==> config.mk <==
export PLATFORM = asap7
export DESIGN_NAME = perceptron_vote_filter
export DESIGN_NICKNAME = d
export VERILOG_FILES = /design/src/rtl/perceptron_vote_filter.sv
export SDC_FILE = /design/constraint.sdc
export NUM_CORES = 1
export LEC_CHECK = 0
export BUFFER_PORTS_ARGS = -buffer_cell BUFx2_ASAP7_75t_R
export CAP_MARGIN = 20
export CELL_PAD_IN_SITES_DETAIL_PLACEMENT = 0
export CELL_PAD_IN_SITES_GLOBAL_PLACEMENT = 2
export CORE_AREA = 1 1 8.8 9.8
export CORNER = WC
export DETAILED_ROUTE_END_ITERATION = 12
export DIE_AREA = 0 0 9.8 10.8
export HOLD_SLACK_MARGIN = 5.0
export MAX_ROUTING_LAYER = M5
export PLACE_DENSITY_LB_ADDON = 0.1
export REMOVE_ABC_BUFFERS = 1
export SLEW_MARGIN = 0
export SYNTH_ARGS = -nofsm -noshare
export SYNTH_HDL_FRONTEND = slang
export SYNTH_SLANG_ARGS = --single-unit
==> constraint.sdc <==
# times in ps, capacitances in fF
create_clock -name clk -period 370 [get_ports clk]
set_clock_uncertainty 20 [all_clocks]
set_input_delay 92.5 -clock clk [delete_from_list [all_inputs] [get_ports clk]]
set_output_delay 92.5 -clock clk [all_outputs]
set_load 2 [all_outputs]
==> src/rtl/perceptron_vote_filter.sv <==
`default_nettype none
// ============================================================================
//  Module   : perceptron_vote_filter
//  Brief    : Majority-vote filter over fixed windows of the perceptron's
//             1-bit classification stream; one decision and done per window.
//  Revision : 1.0 - initial release
// ============================================================================
module perceptron_vote_filter #(
    parameter int WINDOW = 16,
    parameter int THRESH = 8,
    parameter int CNT_W  = 8
) (
    input  logic             clk,
    input  logic             rst,
    input  logic             class_in,
    input  logic             class_valid,
    input  logic             start,
    input  logic             cont,
    output logic             decision,
    output logic [CNT_W-1:0] ones_count,
    output logic             done,
    output logic             busy
);

    localparam logic [1:0]       c_st_idle    = 2'd0;
    localparam logic [1:0]       c_st_collect = 2'd1;
    localparam logic [1:0]       c_st_report  = 2'd2;
    localparam logic [CNT_W-1:0] c_last_idx   = CNT_W'(WINDOW - 1);
    localparam logic [CNT_W-1:0] c_thresh     = CNT_W'(THRESH);
    localparam logic [CNT_W-1:0] c_one        = {{(CNT_W-1){1'b0}}, 1'b1};

    logic [1:0]       r_state;
    logic [1:0]       w_next_state;
    logic [CNT_W-1:0] r_sample_cnt;
    logic [CNT_W-1:0] r_ones_acc;
    logic [CNT_W-1:0] r_ones_count;
    logic             r_decision;
    logic [CNT_W-1:0] w_final_ones;
    logic             w_accept;
    logic             w_last;
    logic             w_clear;

    assign w_accept     = (r_state == c_st_collect) && class_valid;
    assign w_last       = w_accept && (r_sample_cnt == c_last_idx);
    // Includes the sample arriving this cycle so the last one is counted.
    assign w_final_ones = r_ones_acc + {{(CNT_W-1){1'b0}}, class_in};
    assign w_clear      = (r_state != c_st_collect) && (w_next_state == c_st_collect);

    always_comb begin
        w_next_state = r_state;
        case (r_state)
            c_st_idle:    if (start)  w_next_state = c_st_collect;
            c_st_collect: if (w_last) w_next_state = c_st_report;
            c_st_report:  w_next_state = (cont || start) ? c_st_collect : c_st_idle;
            default:      w_next_state = c_st_idle;
        endcase
    end

    always_ff @(posedge clk or posedge rst) begin
        if (rst) begin
            r_state <= c_st_idle;
        end else begin
            r_state <= w_next_state;
        end
    end

    always_ff @(posedge clk or posedge rst) begin
        if (rst) begin
            r_sample_cnt <= '0;
            r_ones_acc   <= '0;
            r_ones_count <= '0;
            r_decision   <= 1'b0;
        end else begin
            if (w_clear) begin
                r_sample_cnt <= '0;
                r_ones_acc   <= '0;
            end else if (w_accept) begin
                r_sample_cnt <= r_sample_cnt + c_one;
                r_ones_acc   <= w_final_ones;
            end
            if (w_last) begin
                r_ones_count <= w_final_ones;
                r_decision   <= (w_final_ones > c_thresh);
            end
        end
    end

    assign decision   = r_decision;
    assign ones_count = r_ones_count;
    assign done       = (r_state == c_st_report);
    assign busy       = (r_state == c_st_collect);

endmodule
`default_nettype wire

# Word-level counts from Yosys, hierarchy flattened
# Cells that the tools add are included.
# word_totals
word_cells	27
output_inout_bits	11
register_bits	27
# op_classes
eq_ne	5
n_mux	8
n_addsub	2
n_lt_le_gt_ge	1
n_reduce_logical	6
# ops
cell	count
8-bit 2-to-1 mux	4
8-bit by 1-bit adder with 8-bit output	1
8-bit by 1-bit adder with 8-bit output, second input constant	1
8-bit by 4-bit == test with 1-bit output, second input constant	1
8-bit by 4-bit greater-than comparator with 1-bit output, second input constant	1
2-bit case mux with 3 select lines	1
2-bit by 1-bit == test with 1-bit output, second input constant	2
2-bit 2-to-1 mux	2
1-bit logical AND	3
2-bit == test, second input constant	1
2-bit zero test	1
2-bit by 1-bit != test with 1-bit output, second input constant	1
2-bit nonzero test	1
1-bit logical OR	1
1-bit 2-to-1 mux	1

# Longest topological paths before layout
# Gate-level depths: netlist (run 1).
# depth
word_depth	8
depth_mapped	6
depth_no_buf	4

# Worst setup path after synthesis (run 1)
# Ideal clock, no wire load.
# synth_timing
kind	register to register
from	register r_sample_cnt[1]
to	register r_sample_cnt[6]
path_stages_with_launch	5
synth_period_minus_slack_ps	389.1
setup_slack_ps	-19.1
arrival_ps	335.1
n_path_buf	0
setup_ps	34.0
path_cell_list	DFFASRHQNx1 > OR4x1 > OR5x1 > XOR2x2 > AND2x2
# synth_between
elab_chain_len	7
# synth_lines
item	line_no	source
from (decl)	34	logic [CNT_W-1:0] r_sample_cnt;
from (signal assigned)	78	r_sample_cnt <= r_sample_cnt + c_one;
8-bit by 4-bit == test with 1-bit output	44	assign w_last = w_accept && (r_sample_cnt == c_last_idx);
1-bit logical AND	44	
2-bit 2-to-1 mux	53	c_st_collect: if (w_last) w_next_state = c_st_report;
2-bit case mux with 3 select lines	51	case (r_state)
2-bit by 1-bit == test with 1-bit output	47	assign w_clear = (r_state != c_st_collect) && (w_next_state == c_st_collect);
1-bit logical AND	47	
8-bit 2-to-1 mux / 2-bit nonzero test (equally long branches)	-	
# Parallel ways exist; a longest one is shown, timed or not. The select of a mux whose other input is x is not followed.
# A chain may end at the register's enable or synchronous reset.

# Worst setup path after layout (run 1)
# layout_timing
from	register r_state[0]
to	output busy
# layout_between
elab_chain_len	1
# layout_lines
item	line_no	source
from (decl)	32	logic [1:0] r_state;
from (signal assigned)	61	r_state <= c_st_idle;
from (signal assigned)	63	r_state <= w_next_state;
2-bit by 1-bit == test with 1-bit output	91	assign busy = (r_state == c_st_collect);
to (decl)	22	output logic busy
# No other way between the ends.

==> results of run 1 <==
## area by class of cell
cell class / instances / area, um^2
multi-input cells: 104 / 12.42
clock inverters: 1 / 0.08748
clock buffers: 3 / 0.2187
fillers: 390 / 35.09
flip-flops and latches: 27 / 10.24
tie cells: 27 / 1.181
well taps: 64 / 1.866
repair buffers: 56 / 4.520
inverters: 24 / 1.094
## logic make-up after synthesis
logic type | share of synthesized area
other | 0.001816
buffers and inverters | 0.08535
flip-flops | 0.4249
AO/OA/AOI/OAI | 0.2119
XOR/XNOR | 0.05327
AND/OR/NAND/NOR | 0.2228
## sequential cells by signal, summed over array words and instances, names as in the netlist
| signal | cells |
|---|---|
| ones_count | 8 |
| r_state | 2 |
| decision | 1 |
| r_ones_acc | 8 |
| r_sample_cnt | 8 |
## per-layer routing
layer | part of all wire | up-vias
M1 | - | 697
M2 | 0.36 | 1030
M3 | 0.56 | 59
M4 | 0.031 | 18
M5 | 0.037 | 0
M6 | 0 | 0
M7 | 0 | -
## cells in the final DEF (no fill, tap or decap), types with 2 or more instances in the layout
cell / count
AND2x2: 8
AND2x4: 2
AND3x1: 4
AND3x2: 2
AND4x1: 3
AND5x2: 2
AO21x1: 12
AO31x2: 3
AO32x1: 4
AOI21x1: 2
BUFx2: 45
BUFx3: 10
BUFx6f: 4
DFFASRHQNx1: 27
INVx1: 21
INVx2: 3
NAND2x1: 4
NAND2x2: 2
NOR2x1: 7
OA21x2: 8
OA31x2: 5
OAI21x1: 2
OR2x2: 5
OR3x1: 3
OR4x1: 4
OR5x1: 5
TIEHIx1: 27
XNOR2x2: 3
XOR2x2: 5
## critical path, stage by stage (launching register included)
cell	delay (ps)
DFFASRHQNx1	133
INVx2	32
AND2x4	36
BUFx6f	25
## power breakdown
group / internal (W) / total, W / switching, W
logic: 0.000101 / 0.000189 / 0.0000877
clock network: 0.00000787 / 0.0000302 / 0.0000223
registers: 0.0000847 / 0.000102 / 0.0000172
total: 0.000194 / 0.000321 / 0.000127
## repair_timing
item                                    4_1_cts  5_1_grt
resized for setup                            18        5
endpoints found under the setup margin       26       27
cloned                                        1        1
setup buffers                                 8        6
hold buffers                                  0        0
pin swaps                                    18        4
## metrics by stage
stage	instance area [um^2]	hold WS, ps
2_1_floorplan	24.23	86.33
4_1_cts	30.72	29.43
3_3_place_gp	29.23	82.23
6_report	31.62	29.38
5_1_grt	31.62	30.42
3_5_place_dp	29.23	84.18
## path summary, 6_finish.rpt
path	from	endpoint	cells past startpoint
min	rst	ones_count[6]	3
min reg2reg	ones_count[0]	ones_count[0]	2
min in group clk	start	r_sample_cnt[3]	4
max reg2reg	r_state[0]	r_sample_cnt[2]	6
max in group asynchronous	rst	r_ones_acc[4]	3
max	r_state[0]	busy	3
==> flow_metrics.tcl, run 1 <==
set metrics [dict create \
    synth_cells 165 \
    place_ws_ps -12.62 \
    dr_wl_m4_um 17 \
    power_per_cell_area_nw_per_um2 10150 \
    grt-ovfl-total 0 \
    m2_usage 0.1157 \
    setup_viol 27 \
    yosysTopAreaCell "DFFASRHQNx1" \
    synth_top_area_share 0.4249 \
    die_w_um 9.800 \
    final_util 0.4740 \
    grt_util_m3 0.1478 \
    clock-root-buffer "BUFx2" \
    max_slew_margin 0.5924 \
    clockBufferDepth 2 \
    failed_checks "setup timing" \
    finalHoldViolCount 0 \
    dieArea_um2 105.8 \
    grt.total_usage 0.08073 \
    die_y_um 10.80 \
    critPathMaxFanout 4 \
    async_reset_ff_frac 1.000 \
    worst_slack_ps -50.33 \
    cts.sinks 27 \
    power_w 0.0003210 \
    outcome "complete, but fails checks" \
    synth.most_common_cell "DFFASRHQNx1" \
    ios 17 \
    ys_seq_elements 27 \
    hold_path_class "in2async" \
    drv_cap 0 \
    synth_commonest_cells "27 x DFFASRHQNx1, 23 x INVx1, 13 x AO21x1, 10 x AND2x2" \
    dp.cells 286 \
    ys.flop_type "DFFASRHQNx1" \
    num_antenna_cells 0 \
    clkTransAtPathRegs_ps 80 \
    synthToLayoutAreaGrowth_pct 31.30 \
    rsz0062_at_grt "yes" \
    ys_types 34 \
    drcViolationCount 0 \
    period_share 1.136 \
    wl_m2_um 198 \
    start_util 0.3610 \
    vdd_ir_drop_max_mv 2.135 \
    drv_slew 0 \
    core_area_um2 66.72 \
    ff2ff_setup_slack_ps -48 \
    first_pass_iters 3 \
    m4_usage 0.01100 \
    routed_wl_um 543 \
    cts_tree "done" \
    std_cell_rows 32 \
    clk_latency_ps 80 \
    cts_buffers 3 \
    grt_pass1_wl_um 821 \
    p_leak_nw 335.4 \
    tightest_slew_ps 130.4 \
    wl_per_cell_um 1.775 \
    crit_required_ps 258 \
    layout_min_cycle_time_ps 420.3 \
    clock.fmax_mhz 2379 \
    io_buffers 16 \
    synth.avg_cell_area_um2 0.1460 \
    grt-busiest-layer "M3" \
    synthTopCellsByArea "DFFASRHQNx1 42%, AO21x1 4.7%, OA31x2 4.5%" \
    crit_arrival_ps 308 \
    synth-seq-area-share 0.4249 \
    fin_cells 306 \
    drive_above_1_share 0.4669 \
    critPathKind "reg2out" \
    endpoint_kind "primary output" \
    syn-cell-area_um2 24.09 \
    vias 1804 \
    grt_pass1_vias 1756 \
    htree_levels 1 \
    yosys_warnings 1 \
    dp_hpwl_um 381.5 \
    grt_start_max_net_pins 28 \
    cp-start-kind "flop" \
    place.gp.congestion 0.5920 \
    m3_wirelength_um 306 \
    ant_nets 0 \
    viasPerCell 5.895 \
    setup_tns_ps -630.4 \
    drtIter0Drc 20 \
    nNetsFinal 249 \
]
Note: power is estimated with default switching activity, not from simulation.
==> inputs of run 2 (changes only) <==
- CELL_PAD_IN_SITES_DETAIL_PLACEMENT: 0 -> 1
- CELL_PAD_IN_SITES_GLOBAL_PLACEMENT: 2 -> 1
- CORE_AREA: 1 1 8.8 9.8 -> 1 1 8.3 9.2
- DIE_AREA: 0 0 9.8 10.8 -> 0 0 9.3 10.2
- SKIP_CTS_REPAIR_TIMING: not set -> 1
==> flow_metrics.tcl, run 2 (synthesis gave the netlist of run 1 again) <==
set metrics [dict create \
    outcome "complete, but fails checks" \
    failed_checks "setup timing" \
    slowest_stage "DFFASRHQNx1" \
    nNetsFinal 241 \
    ant_nets 0 \
    wl_per_cell_um 1.861 \
    vdd_ir_drop_max_mv 1.911 \
    cpLargestDelayFamily "flip-flops" \
    slowest_delay_ps 124 \
    p_switching_w 0.0001249 \
    r2r-end "r_sample_cnt[6]" \
    dr_wl_m4_um 21 \
    crit_buf_inv 3 \
    ff2ff_setup_slack_ps -30 \
    cp-endpoint "done" \
    die_w_um 9.300 \
    drive_above_1_share 0.4487 \
    worst_slack_ps -65.53 \
    viasPerCell 6.017 \
    power_w 0.0003099 \
    seqPwrFrac 0.326 \
    wl_m2_um 185 \
    power_per_cell_area_nw_per_um2 10000 \
    cts.sinks 27 \
    vias 1769 \
    htree_levels 1 \
    num_antenna_cells 0 \
    clk_latency_ps 82 \
    drv_cap 0 \
    core_area_um2 58.61 \
    period_share 1.177 \
    final_common_cell "BUFx2" \
    dp_hpwl_um 394.1 \
    routed_wl_um 547 \
    num-fill-cells 410 \
    clockBufferDepth 2 \
    grt_pass1_wl_um 820 \
    path_cells "INVx2 -> BUFx3 -> AND2x4 -> BUFx6f" \
    grt-ovfl-total 0 \
    critPathKind "reg2out" \
    cp.depth 4 \
    crit_required_ps 258 \
    combPwrFrac 0.572 \
    critPathMaxFanout 6 \
    grt_pass1_vias 1714 \
    first_pass_iters 4 \
    layout_min_cycle_time_ps 435.5 \
    cts_tree "done" \
    swShare 0.4031 \
    layout_common_cells "39 x BUFx2, 27 x DFFASRHQNx1, 27 x TIEHIx1" \
    dieArea_um2 94.86 \
    clock.fmax_mhz 2296 \
    place.gp.congestion 0.5825 \
    final_util 0.5286 \
    cts_buffers 3 \
    drcViolationCount 0 \
    die_y_um 10.20 \
    grt_start_max_net_pins 28 \
    power.clock.fraction 0.103 \
    tightest_slew_ps 130.5 \
    io_buffers 16 \
    crit_start "r_state[1]" \
    drtIter0Drc 31 \
    crit_arrival_ps 323 \
    setup_viol 13 \
    drv_slew 0 \
    clkTransAtPathRegs_ps 82 \
    r2r_cells 4 \
    max_slew_margin 0.5923 \
    ios 17 \
    endpoint_kind "primary output" \
    std_cell_rows 30 \
    cp-start-kind "flop" \
    finalHoldViolCount 0 \
    synthToLayoutAreaGrowth_pct 28.63 \
    timing.rr.start "r_sample_cnt[1]" \
    grt.total_usage 0.09043 \
    clock-root-buffer "BUFx2" \
    p_leak_nw 322.6 \
    hold_path_class "in2async" \
    m3_wirelength_um 327 \
    p_int_w 0.0001847 \
    start_util 0.4109 \
    rsz0062_at_grt "yes" \
]
run 2: cell count changes in the layout (fill, tap and decap cells not counted):
cell,previous run,this run
BUFx2,45,39
AND5x1,1,0
AND5x2,2,3
BUFx3,10,9
BUFx6f,4,3
INVx4,1,0
INVx6,0,1
NOR2x1,7,8
NOR2x2,1,0
run 2: routing by layer:
metal | track usage | share of wire | up-vias
M4 | 0.01326 | 0.038 | 15
M2 | 0.1303 | 0.34 | 1006
M1 | - | - | 681
M6 | - | 0 | 0
M7 | - | 0 | -
M3 | 0.1689 | 0.60 | 67
M5 | 0.02024 | 0.026 | 0
run 2: worst min-delay path by stage:
stage                      end  slack [ps]  depth (start not counted)
5_1_grt          ones_count[6]          27                          3
6_report         ones_count[6]          27                          3
3_5_place_dp     ones_count[0]          84                          2
2_1_floorplan    r_ones_acc[2]          86                          1
3_3_place_gp     ones_count[0]          83                          2
4_1_cts        r_sample_cnt[4]          27                          3
run 2: final cells by class:
class / count / area, um^2 / share of cell area
clock buffer: 3 / 0.2187 / 0.007059
clock inverter: 1 / 0.1166 / 0.003765
inverter: 24 / 1.094 / 0.03529
multi-input combinational: 104 / 12.54 / 0.4047
sequential: 27 / 10.24 / 0.3304
tap: 60 / 1.750 / 0.05647
tie: 27 / 1.181 / 0.03812
timing repair buffer: 48 / 3.849 / 0.1242
run 2: stage by stage:
stage	instance area, um^2	std cells	hold slack [ps]	TNS [ps]	setup slack (ps)
finish	30.98	294	27.07	-236.5	-65.53
global route	30.98	294	26.89	-418.7	-79.41
CTS	29.26	284	26.69	-473.2	-100.2
detailed placement	28.93	280	84.00	-147.3	-17.55
global placement	28.93	280	82.65	-62.70	-9.557
floorplan	24.23	180	86.33	-400.8	-30.62
run 2: power groups by stage:
| stage | sequential, W | clock [W] | combinational, W |
|---|---|---|---|
| floorplan | 0.000111 | 0 | 0.000103 |
| global placement | 0.000102 | 0 | 0.000158 |
| detailed placement | 0.000103 | 0 | 0.000160 |
| CTS | 0.000101 | 0.0000322 | 0.000161 |
| global route | 0.000103 | 0.0000341 | 0.000185 |
| finish | 0.000101 | 0.0000318 | 0.000177 |
run 2: tightest hold or removal path, stage by stage:
cell	delay, ps
BUFx2	23
INVx1	10
BUFx3	66
